$ cat src/rtl/clkdiv_pkg.sv
// clkdiv_pkg: shared constants and helpers for the multi-channel clock divider.
//   CNT_W_DEF  default counter/divisor width
//   MIN_DIV    smallest divisor a channel will run with
//   clamp_div  raises any divisor below MIN_DIV to MIN_DIV
package clkdiv_pkg;

   localparam int CNT_W_DEF = 20;
   localparam int MIN_DIV   = 2;

   function automatic logic [31:0] clamp_div(input logic [31:0] value);
      return (value < 32'(MIN_DIV)) ? 32'(MIN_DIV) : value;
   endfunction

endpackage

$ cat src/rtl/clkdiv_chan.sv
// clkdiv_chan: one divider channel.
// A counter runs 0..D-1 while en_i is high. The square wave is registered from
// the next count, so it always equals (cnt >= D/2). A written divisor is parked
// in div_nxt and only installed on the wrap cycle (or a sync restart), so a
// period is never cut short or stretched.
// Ports:
//   clk100, rst    clock, asynchronous active-high reset
//   en_i           count enable
//   sync_i         restart request (tie low when phase alignment is not built)
//   wr_i, wr_val_i divisor write strobe for this channel and its value
//   pend_o         a written divisor is waiting for the period boundary
//   ack_o          one-cycle pulse when the waiting divisor is installed
//   tick_o         one-cycle pulse on the last cycle of each period
//   clk_out_o      divided square wave, flop-driven
module clkdiv_chan
   import clkdiv_pkg::*;
#(
   parameter int               CNT_W   = CNT_W_DEF,
   parameter logic [CNT_W-1:0] DIV_RST = CNT_W'(4)
) (
   input  logic             clk100,
   input  logic             rst,
   input  logic             en_i,
   input  logic             sync_i,
   input  logic             wr_i,
   input  logic [CNT_W-1:0] wr_val_i,
   output logic             pend_o,
   output logic             ack_o,
   output logic             tick_o,
   output logic             clk_out_o
);

   logic [CNT_W-1:0] cnt_q, cnt_d;
   logic [CNT_W-1:0] div_cur_q, div_cur_d;
   logic [CNT_W-1:0] div_nxt_q, div_nxt_d;
   logic             pend_q, pend_d;
   logic             ack_q, ack_d;
   logic             clk_out_q, clk_out_d;
   logic             last, restart, install;

   assign last    = (cnt_q == div_cur_q - CNT_W'(1));
   // sync outranks a normal wrap; both restart the period at count 0
   assign restart = en_i & (last | sync_i);
   assign install = restart & pend_q;

   always_comb begin
      cnt_d     = cnt_q;
      div_cur_d = div_cur_q;
      div_nxt_d = div_nxt_q;
      pend_d    = pend_q;
      ack_d     = install;
      if (en_i) begin
         if (restart) begin
            cnt_d = '0;
            if (pend_q) div_cur_d = div_nxt_q;
         end else begin
            cnt_d = cnt_q + CNT_W'(1);
         end
      end
      // a write landing on the install cycle survives: the install consumed
      // the old div_nxt, the new value stays pending
      if (wr_i) begin
         div_nxt_d = CNT_W'(clamp_div(32'(wr_val_i)));
         pend_d    = 1'b1;
      end else if (install) begin
         pend_d = 1'b0;
      end
      clk_out_d = (cnt_d >= (div_cur_d >> 1));
   end

   always_ff @(posedge clk100 or posedge rst) begin
      if (rst) begin
         cnt_q     <= '0;
         div_cur_q <= DIV_RST;
         div_nxt_q <= '0;
         pend_q    <= 1'b0;
         ack_q     <= 1'b0;
         clk_out_q <= 1'b0;
      end else begin
         cnt_q     <= cnt_d;
         div_cur_q <= div_cur_d;
         div_nxt_q <= div_nxt_d;
         pend_q    <= pend_d;
         ack_q     <= ack_d;
         clk_out_q <= clk_out_d;
      end
   end

   assign pend_o    = pend_q;
   assign ack_o     = ack_q;
   assign tick_o    = en_i & last & ~sync_i;
   assign clk_out_o = clk_out_q;

   // a reset divisor below MIN_DIV is a configuration error
   a_div_min: assert property (@(posedge clk100) disable iff (rst)
                               div_cur_q >= CNT_W'(MIN_DIV))
      else $error("clkdiv_chan: divisor below minimum");

endmodule

$ cat src/rtl/clkdiv_multi.sv
// clkdiv_multi: NUM_CH independent run-time programmable clock dividers.
// Each channel gives a flop-driven ~50% square wave and a one-cycle tick on the
// last cycle of its period. Divisor writes are applied at the period boundary.
// Optional build macro CLKDIV_SYNC_EN adds a 'sync' input that restarts all
// channels together so they become phase-aligned.
// Ports:
//   clk100, rst  clock, asynchronous active-high reset
//   en           global count enable
//   sync         (CLKDIV_SYNC_EN only) restart all channels at count 0
//   div_wr       divisor write strobe
//   div_ch       target channel; values >= NUM_CH are ignored
//   div_val      new divisor (values below 2 are stored as 2)
//   div_pend     per channel: divisor waiting for the boundary
//   div_ack      per channel: one-cycle install pulse
//   tick         per channel: last cycle of period
//   clk_out      per channel: divided square wave
module clkdiv_multi
   import clkdiv_pkg::*;
#(
   parameter int                      NUM_CH   = 2,
   parameter int                      CNT_W    = CNT_W_DEF,
   parameter logic [NUM_CH*CNT_W-1:0] DIV_INIT = {20'd100000, 20'd4},
   parameter int                      CH_W     = 1
) (
   input  logic              clk100,
   input  logic              rst,
   input  logic              en,
`ifdef CLKDIV_SYNC_EN
   input  logic              sync,
`endif
   input  logic              div_wr,
   input  logic [CH_W-1:0]   div_ch,
   input  logic [CNT_W-1:0]  div_val,
   output logic [NUM_CH-1:0] div_pend,
   output logic [NUM_CH-1:0] div_ack,
   output logic [NUM_CH-1:0] tick,
   output logic [NUM_CH-1:0] clk_out
);

   logic sync_w;

`ifdef CLKDIV_SYNC_EN
   assign sync_w = sync & en;
`else
   assign sync_w = 1'b0;
`endif

   for (genvar i = 0; i < NUM_CH; i++) begin : g_ch
      logic wr_ch;
      // out-of-range channel numbers match no instance, so the write is dropped
      assign wr_ch = div_wr & (int'(div_ch) == i);

      clkdiv_chan #(
         .CNT_W   (CNT_W),
         .DIV_RST (DIV_INIT[i*CNT_W +: CNT_W])
      ) u_chan (
         .clk100    (clk100),
         .rst       (rst),
         .en_i      (en),
         .sync_i    (sync_w),
         .wr_i      (wr_ch),
         .wr_val_i  (div_val),
         .pend_o    (div_pend[i]),
         .ack_o     (div_ack[i]),
         .tick_o    (tick[i]),
         .clk_out_o (clk_out[i])
      );
   end

endmodule
$ cat config.mk
export PLATFORM = ihp-sg13g2
export DESIGN_NAME = clkdiv_multi
export DESIGN_NICKNAME = d
export VERILOG_FILES = /design/src/rtl/clkdiv_pkg.sv /design/src/rtl/clkdiv_chan.sv /design/src/rtl/clkdiv_multi.sv
export SDC_FILE = /design/constraint.sdc
export NUM_CORES = 1
export LEC_CHECK = 0
export BUFFER_PORTS_ARGS = -buffer_cell sg13g2_buf_2
export CAP_MARGIN = 25
export CORE_UTILIZATION = 54
export CTS_CLUSTER_SIZE = 4
export DETAILED_ROUTE_END_ITERATION = 10
export GPL_TIMING_DRIVEN = 0
export PLACE_DENSITY = 0.76
export SLEW_MARGIN = 40
export SYNTH_ARGS = -nofsm -noshare
export SYNTH_HDL_FRONTEND = slang
export SYNTH_SLANG_ARGS = --single-unit
$ cat constraint.sdc
create_clock -name clk100 -period 3.3 [get_ports clk100]
set_clock_uncertainty 0.15 [all_clocks]
set_input_delay 0.66 -clock clk100 [delete_from_list [all_inputs] [get_ports clk100]]
set_output_delay 0.66 -clock clk100 [all_outputs]
set_load 0.01 [all_outputs]
==> flow_summary.ini, run 1 <==
[status]
outcome = finished, violations left
violations = fanout limit

[global_routing]
track_usage_pct = 10.8
grt_overflow = 0
grt_pass1_wl_um = 52300
antenna_found_initial = 0
grt_pass1_vias = 7751
grt_max_degree = 17

[sta]
finalSetupViolCount = 0
worstMarginPinSlew_ns = 0.477
fmax_mhz = 309
period_needed_ns = 3.24
final.setup.worst_slack_ns = 0.0619
hold_viol = 0
period_share_pct = 98.1
slew_headroom_pct = 81.0
tns_ns = 0
drv_fanout = 1
slew_viol_final = 0

[floorplanning]
rows = 44
die_w_um = 204
io_pins = 33
dieHeight_um = 204
die-area_sq_um = 41600
core-area_sq_um = 28000
taps = 0
start_util_pct = 55.1

[route]
firstDrtPassIters = 4
drtIter0Drc = 480
ant_nets = 0
vias_per_cell = 6.62
post-route-drc-count = 0
num_vias = 7774
routed_wl_um = 33300
wl_per_cell_um = 28.4

[critical_path]
worstPathRequired_ns = 2.49
cp-start-kind = flop
crit_type = reg -> out
end_kind = output port
cp_max_fo = 7
arrival_ns = 2.43

[clocking]
cts_tree = done
cts_hold_buf = 0
cts_buffer_depth = 3
clockRootBuffer = buf_8
clkSinkCount = 126
clk_pin_slew_ns = 0.03
cts-htree-levels = 5
clock_latency_ns = 0.37
cts_buffers = 49

[synthesis]
netlist_top_cells_area = dfrbpq_1, mux2_1, xnor2_1
syn_inst = 1014
synth_most_common_cell = dfrbpq_1
yosysTopAreaCell = dfrbpq_1
synth.distinct_cells = 37
netlist_area_sq_um = 15400
synth_nets = 1039
syn_avg_cell_area_sq_um = 15.2
synth-seq-cells = 126
ys_seq_area_share_pct = 40.0
yosys_warnings = 1
synth_ff_type = dfrbpq_1
yosys.area.top_type_share_pct = 40.0
synth_common_cells = dfrbpq_1, nor2_1, nand2_1

[place]
port_buffers = 32
gp_congestion = 0.521
placed_area_sq_um = 16100
hpwlAfterDp_um = 24600
dp_slack_ns = -0.839
place_inst = 1103

[hold_path]
hold_path_class = reg -> reg

[power]
vdd_drop_max_v = 0.00353
powerDensity_nw_per_um2 = 272
p_leak_nw = 749

[cells_and_area]
design_area_sq_um = 18100
final_cells = 1174
syn2layout_area_growth_pct = 17.5
final_core_util_pct = 64.7
multi_input_area_sq_um = 8140
diodes = 0
layout-drive-gt1-share_pct = 12.7
n_fill_cell = 1371
register_area_sq_um = 6180
nNetsFinal = 1199

[job]
cap_viol_max_count = 0
[registers in the layout, indices dropped and copies added (netlist names)]
name	count
g_ch.u_chan.clk_out_o	2
g_ch.u_chan.pend_o	2
g_ch.u_chan.div_nxt_q	40
g_ch.u_chan.ack_o	2
g_ch.u_chan.cnt_q	40
g_ch.u_chan.div_cur_q	40
[final timing paths]
kind                                        startpoint                     endpoint  slack (ns)  cells past startpoint
max                        g_ch[0].u_chan.div_cur_q[5]                      tick[0]        0.06                     17
min in group asynchronous                          rst     g_ch[1].u_chan.cnt_q[14]        0.63                      3
max reg2reg                g_ch[0].u_chan.div_cur_q[5]     g_ch[0].u_chan.clk_out_o        0.15                     18
min                        g_ch[1].u_chan.div_nxt_q[0]  g_ch[1].u_chan.div_nxt_q[0]        0.14                      2
max in group asynchronous                          rst  g_ch[1].u_chan.div_cur_q[0]        1.69                      6
min reg2reg                g_ch[1].u_chan.div_nxt_q[0]  g_ch[1].u_chan.div_nxt_q[0]        0.14                      2
[power breakdown]
part           total [W]  switching, W  internal [W]
registers        0.00229     0.0000704       0.00222
logic           0.000615      0.000348      0.000267
clock network    0.00203      0.000595       0.00144
[metrics by stage]
step / power, W / hold WS (ns)
3_3_place_gp: 0.00288 / 0.127
3_5_place_dp: 0.00290 / 0.135
2_1_floorplan: 0.00275 / 0.113
4_1_cts: 0.00493 / 0.141
6_report: 0.00494 / 0.136
5_1_grt: 0.00510 / 0.164
[kinds of logic after synthesis]
family,after synthesis,share of synthesized area [%]
and+or+nand+nor,425,25.5
AOI/OAI and AO/OA,159,10.7
buffers and inverters,150,7.48
DFF,126,40.0
muxes,78,9.17
xor gates and xnor gates,76,7.15
[final cells by class]
cell class              instances  area share, %
inverters                      52           1.73
multi-input cells             738           44.9
repair buffers                114           6.07
clock inverters                 2         0.0600
plain buffers                  93           4.82
flip-flops and latches        126           34.1
clock buffers                  49           8.30
[cells in the final DEF (no fill, tap or decap), types with 3 or more instances in the layout]
master,count
nor2_1,97
nand3_1,34
xnor2_1,49
buf_4,11
buf_1,135
a22oi_1,17
a21oi_2,3
inv_1,52
dfrbpq_1,122
a21o_1,16
buf_2,52
nand2b_1,18
nand3b_1,8
or4_1,7
and3_1,8
or2_1,16
nor3_2,6
and4_1,14
nor2b_1,16
nor3_1,35
dfrbpq_2,4
nand2_1,78
buf_16,23
o21ai_1,72
nand4_1,26
a21oi_1,32
mux2_1,78
buf_8,35
nor4_1,23
and2_1,20
or3_1,6
nor4_2,7
a221oi_1,19
xor2_1,27
[what timing repair did]
| item | in CTS | in global routing |
|---|---|---|
| setup endpoints to repair | 3 | 4 |
| pin swaps | 5 | 13 |
| gates resized for setup | 33 | 11 |
| setup buffers | 15 | 10 |
[critical path, cell delays in order (launching register included)]
cell	delay [ns]
dfrbpq_2	0.20
buf_16	0.08
nor4_2	0.17
and2_2	0.17
buf_4	0.12
nand4_1	0.15
xnor2_1	0.17
nand2_2	0.08
or4_2	0.25
nand3b_1	0.14
buf_4	0.11
buf_16	0.08
inv_16	0.03
buf_16	0.06
buf_16	0.06
buf_16	0.06
buf_16	0.06
buf_16	0.06
[metal layers]
layer / track usage (%) / vias up / routed length [um]
Metal1: - / 3942 / -
Metal5: 0 / - / 40
Metal4: 0.161 / 7 / 1330
Metal3: 18.4 / 267 / 15900
Metal2: 25.5 / 3558 / 16000
Power figures use the tool's default switching activity.
==> run 2, diff against run 1 <==
Settings changed: CORE_UTILIZATION 54 to 35, PLACE_DENSITY 0.76 to unset.
==> run 2 against run 1 <==
Effect of this change: core utilization fell by 23 points; global-route usage down 3.3 points; setup slack worse by 0.013 ns; wire length rose by 4.3%; sequential cell count is the same; highest routed layer unchanged; critical path depth up 5; sequential share of layout area is 0.064 points lower; the flow still finishes with violations (fanout limit); critical path type unchanged.
==> flow_summary.ini, run 2 (synthesis results as in run 1) <==
[floorplanning]
rows = 55
io_pins = 33
core-area_sq_um = 43500
die-area_sq_um = 60000
die_w_um = 245
taps = 0
start_util_pct = 35.5
dieHeight_um = 245

[sta]
tns_ns = 0
fmax_mhz = 308
rsz0062_at_grt = yes
hold_viol = 0
period_share_pct = 98.5
finalSetupViolCount = 0
slew_headroom_pct = 81.2
period_needed_ns = 3.25
worstMarginPinSlew_ns = 0.472
drv_fanout = 1
slew_viol_final = 0
whs_ns = 0.134

[clocking]
clk_pin_slew_ns = 0.02
clkSinkCount = 126
cts_tree = done
cts-htree-levels = 5
cts_buffers = 49
cts_hold_buf = 0
clockRootBuffer = buf_8
cts_buffer_depth = 3
clock_latency_ns = 0.37

[critical_path]
crit_top_cell = buf_16
worstPathCellList = buf_8, nor4_2, and2_2, nand4_1, buf_2, buf_1, buf_1, buf_1, buf_1, buf_2, nor3_2, o21ai_1, nand2_1, nand3b_1, buf_4, buf_16, inv_16, buf_16, buf_16, buf_16, buf_16, buf_16
worstPathRequired_ns = 2.49
cp-start-kind = flop
cp_max_fo = 4
r2r_setup_slack_ns = 0.10
critPathMaxStageDelay_ns = 0.19
arrival_ns = 2.44
crit_type = reg -> out
end_kind = output port
crit_slowest_cell = dfrbpq_2

[cells_and_area]
mostFrequentLayoutCells = buf_1, dfrbpq_1, nor2_1
final_cells = 1178
multi_input_area_sq_um = 8140
n_fill_cell = 2646
layout-drive-gt1-share_pct = 12.8
syn2layout_area_growth_pct = 17.6
register_area_sq_um = 6180
diodes = 0
largestRegisters = g_ch.u_chan.cnt_q: 40 flops, g_ch.u_chan.div_cur_q: 40 flops, g_ch.u_chan.div_nxt_q: 40 flops
nNetsFinal = 1203
design_area_sq_um = 18200
layout_commonest_cell = buf_1

[global_routing]
track_usage_pct = 7.57
grt_max_degree = 17
grt_overflow = 0
antenna_found_initial = 0
grt_pass1_wl_um = 53300
grt_pass1_vias = 7787

[route]
post-route-drc-count = 0
wl_per_cell_um = 29.5
drtIter0Drc = 455
num_vias = 7661
routed_wl_um = 34800
firstDrtPassIters = 5
vias_per_cell = 6.50
ant_nets = 0

[job]
cap_viol_max_count = 0

[power]
vdd_drop_max_v = 0.00618
p_leak_nw = 1700
power_w = 0.00493
powerDensity_nw_per_um2 = 272

[place]
place_inst = 1101
gp_congestion = 0.497
hpwlAfterDp_um = 26200
placed_area_sq_um = 16100
port_buffers = 32

[status]
violations = fanout limit
outcome = finished, violations left

[hold_path]
hold_path_class = reg -> reg
## run 2: per-stage QoR
step | worst slack [ns] | util [%]
floorplan | 0.127 | -
global placement | -0.914 | 36.1
detailed placement | -0.982 | 37.1
CTS | -0.0965 | 41.6
global route | -0.122 | 41.7
finish | 0.0493 | 41.7
## run 2: timing repair
item / 4_1_cts / 5_1_grt
pin swaps: 6 / 13
gates resized for setup: 36 / 9
setup buffers: 23 / 9
endpoints found under the setup margin: 9 / 17
## run 2: path summary, 6_finish.rpt
path / from / endpoint / cells after the start
max: g_ch[0].u_chan.div_cur_q[5] / tick[0] / 22
min: g_ch[1].u_chan.div_nxt_q[0] / g_ch[1].u_chan.div_nxt_q[0] / 2
max reg2reg: g_ch[0].u_chan.div_cur_q[5] / g_ch[0].u_chan.clk_out_o / 23
min reg2reg: g_ch[1].u_chan.div_nxt_q[0] / g_ch[1].u_chan.div_nxt_q[0] / 2
max in group asynchronous: rst / g_ch[1].u_chan.div_nxt_q[14] / 6
min in group asynchronous: rst / g_ch[1].u_chan.cnt_q[14] / 3
## run 2: layer usage
metal	track usage [%]	part of all wire (%)	wire length, um	vias up
Metal2	17.3	48	16700	3552
Metal4	0.0720	3.3	1160	2
Metal1	-	-	-	3935
Metal5	0	0.058	20	-
Metal3	13.3	49	16900	172
## run 2: area by class of cell
cell class	instances	share of cell area, %
Multi-Input combinational cell	738	44.8
Timing Repair Buffer	117	6.08
Clock buffer	49	8.29
Inverter	52	1.73
Buffer	94	5.00
Clock inverter	2	0.0600
Sequential cell	126	34.0
## run 2: power by group
group / total (W) / switching (W) / internal (W)
Combinational: 0.000606 / 0.000340 / 0.000266
Sequential: 0.00229 / 0.0000680 / 0.00222
Clock: 0.00203 / 0.000596 / 0.00144
Total: 0.00493 / 0.00100 / 0.00393
## run 2: worst max-delay path, delay by kind of cell, from the launching register on
family | cells | cell delay [ns]
compound gates | 1 | 0.14
buf+inv | 15 | 1.05
flops | 1 | 0.19
simple gates | 6 | 0.70
==> run 3, diff against run 2 <==
Settings changed: ABC_AREA set to 1, GPL_TIMING_DRIVEN 0 to unset.
==> run 3 against run 2 <==
Effect of this change: setup slack got worse by 0.035 ns; core utilization grew 1.9 points; synthesized area down 16%; largest power group unchanged; largest cell class is now sequential cells; cell area decreased by 13%; critical endpoint unchanged; sequential share of layout area rose by 4.9 points; critical path depth is 5 lower; hold slack better by 0.0085 ns; the run still ends with fanout limit unresolved; clock power barely moved; register-to-register slack worse by 0.03 ns; first-iteration DRC count down 34%; critical path type unchanged; non-clock buffer count decreased by 37.
==> flow_summary.ini, run 3 <==
[cells_and_area]
final_core_util_pct = 43.6
n_fill_cell = 2207
register_area_sq_um = 6180
layout-drive-gt1-share_pct = 16.3
mostFrequentLayoutCells = nand2_1, inv_1, dfrbpq_1
nNetsFinal = 1132
multi_input_area_sq_um = 5830
largestRegisters = g_ch.u_chan.cnt_q: 40 flops, g_ch.u_chan.div_cur_q: 40 flops, g_ch.u_chan.div_nxt_q: 40 flops
diodes = 0
syn2layout_area_growth_pct = 21.7
layout_commonest_cell = nand2_1

[clocking]
clk_pin_slew_ns = 0.02
cts_tree = done
cts_buffers = 49
cts_buffer_depth = 3
cts-htree-levels = 5
clock_latency_ns = 0.37
clkSinkCount = 126
clockRootBuffer = buf_8

[critical_path]
arrival_ns = 2.48
cp-start-kind = flop
path_buf_inv = 5
crit_end = tick[0]
cp_top_family = simple AND/OR/NAND/NOR gates
r2r_setup_slack_ns = 0.07
crit_top_cell = nor3_2
worstPathRequired_ns = 2.49
r2r_cells = 35
path_depth = 17
critPathMaxStageDelay_ns = 0.19
r2r-end = g_ch[1].u_chan.clk_out_o
cp_max_fo = 5
worstPathCellList = nor2_2, nand4_1, nor3_2, nand4_1, buf_4, nor3_2, nand3_1, buf_1, nand2_1, xnor2_1, nor2_1, nand3_1, nor3_2, buf_1, nand2_2, inv_4, buf_8
critPathLaunch = g_ch[0].u_chan.div_cur_q[0]
crit_slowest_cell = nand3_1
crit_type = reg -> out
crit-reg2reg-launch = g_ch[1].u_chan.div_cur_q[0]
end_kind = output port

[global_routing]
grt_pass1_vias = 6250
grt_overflow = 0
track_usage_pct = 6.57
grt_max_degree = 17
antenna_found_initial = 0
grt_pass1_wl_um = 39800

[floorplanning]
core-area_sq_um = 36400
die_w_um = 228
die-area_sq_um = 52000
io_pins = 33
dieHeight_um = 228
taps = 0
start_util_pct = 35.8
rows = 50

[sta]
finalSetupViolCount = 0
period_needed_ns = 3.29
tns_ns = 0
slew_headroom_pct = 87.1
slew_viol_final = 0
rsz0062_at_grt = yes
final.setup.worst_slack_ns = 0.0145
whs_ns = 0.143
fmax_mhz = 304
worstMarginPinSlew_ns = 0.324
drv_fanout = 1
hold_viol = 0
period_share_pct = 99.6

[status]
outcome = finished, violations left
violations = fanout limit

[synthesis]
netlist_area_sq_um = 13000
syn_avg_cell_area_sq_um = 14.2
yosysTopAreaCell = dfrbpq_1
ys_seq_area_share_pct = 47.4
yosys_warnings = 1
synth_common_cells = nand2_1, inv_1, dfrbpq_1
synth_ff_type = dfrbpq_1
syn_inst = 916
netlist_top_cells_area = dfrbpq_1, nand2_1, xnor2_1
synth-seq-cells = 126
synth_nets = 941
yosys.area.top_type_share_pct = 47.4
synth.distinct_cells = 34
synth_most_common_cell = nand2_1

[route]
firstDrtPassIters = 4
post-route-drc-count = 0
routed_wl_um = 25400
ant_nets = 0
wl_per_cell_um = 22.9
num_vias = 6270
drtIter0Drc = 302
vias_per_cell = 5.66

[hold_path]
whs_path_depth = 2
hold_path_class = reg -> reg

[power]
seq_power_share_pct = 47.6
power_frac_clock_pct = 41.4
switching_share_pct = 19.8
vdd_drop_max_v = 0.00407
p_leak_nw = 1380
p_switching_w = 0.000959
p_int_w = 0.00389
powerDensity_nw_per_um2 = 306
comb_power_share_pct = 11.0

[place]
port_buffers = 32
hpwlAfterDp_um = 19500
gp_congestion = 0.466
dp_slack_ns = -0.222

[job]
cap_viol_max_count = 0
## run 3: cell type report
class / count / share of cell area [%]
sequential: 126 / 39.0
multi-input combinational: 606 / 36.7
clock buffer: 49 / 9.48
timing repair buffer: 174 / 9.41
inverter: 150 / 5.33
clock inverter: 2 / 0.0686
## run 3: power groups by stage
stage	Combinational [W]	Clock (W)	Sequential (W)
floorplan	0.000372	0	0.00231
global placement	0.000486	0	0.00232
detailed placement	0.000491	0	0.00232
CTS	0.000499	0.00202	0.00231
global route	0.000604	0.00210	0.00232
finish	0.000533	0.00201	0.00231
## run 3: kinds of logic (layout without fill, tap and decap cells)
family | after synthesis | count (layout) | share of synthesized area [%]
AO/OA/AOI/OAI | 111 | 111 | 8.04
XOR/XNOR | 66 | 66 | 7.35
buffers and inverters | 184 | 375 | 9.29
flip-flops | 126 | 126 | 47.4
multiplexers | 12 | 12 | 1.67
AND/OR/NAND/NOR | 417 | 417 | 26.3
## run 3: worst min-delay path by stage
stage                            startpoint                           end  slack (ns)
2_1_floorplan  g_ch[1].u_chan.div_nxt_q[19]  g_ch[1].u_chan.div_nxt_q[19]        0.12
4_1_cts        g_ch[1].u_chan.div_nxt_q[18]  g_ch[1].u_chan.div_nxt_q[18]        0.14
3_3_place_gp   g_ch[1].u_chan.div_nxt_q[18]  g_ch[1].u_chan.div_nxt_q[18]        0.13
6_report       g_ch[1].u_chan.div_nxt_q[18]  g_ch[1].u_chan.div_nxt_q[18]        0.14
5_1_grt        g_ch[1].u_chan.div_nxt_q[18]  g_ch[1].u_chan.div_nxt_q[18]        0.17
3_5_place_dp   g_ch[1].u_chan.div_nxt_q[18]  g_ch[1].u_chan.div_nxt_q[18]        0.13
## run 3: routing by layer
metal   wire, um  up-vias  track usage [%]
Metal5         0        -                0
Metal1         -     3359                -
Metal3     10300      113             9.79
Metal2     14300     2798             17.3
Metal4       724        0          0.00842
## run 3: per-stage QoR
| step | instances | instance area (sq um) | power [W] |
|---|---|---|---|
| 2_1_floorplan | 916 | 13000 | 0.00268 |
| 3_3_place_gp | 1033 | 13900 | 0.00281 |
| 3_5_place_dp | 1033 | 13900 | 0.00281 |
| 4_1_cts | 1088 | 15400 | 0.00483 |
| 5_1_grt | 1107 | 15900 | 0.00503 |
| 6_report | 1107 | 15900 | 0.00485 |
## run 3: tightest hold or removal path, delay by kind of cell, from the launching register on
kind	cells	cell delay (ns)
DFF	1	0.18
and+or+nand+nor	1	0.04
AOI/OAI and AO/OA	1	0.04
## run 3: what timing repair did
item,in CTS,in global routing
pin swaps,2,41
hold buffers,0,0
setup endpoints to repair,3,4
gates resized for setup,3,57
setup buffers,4,21
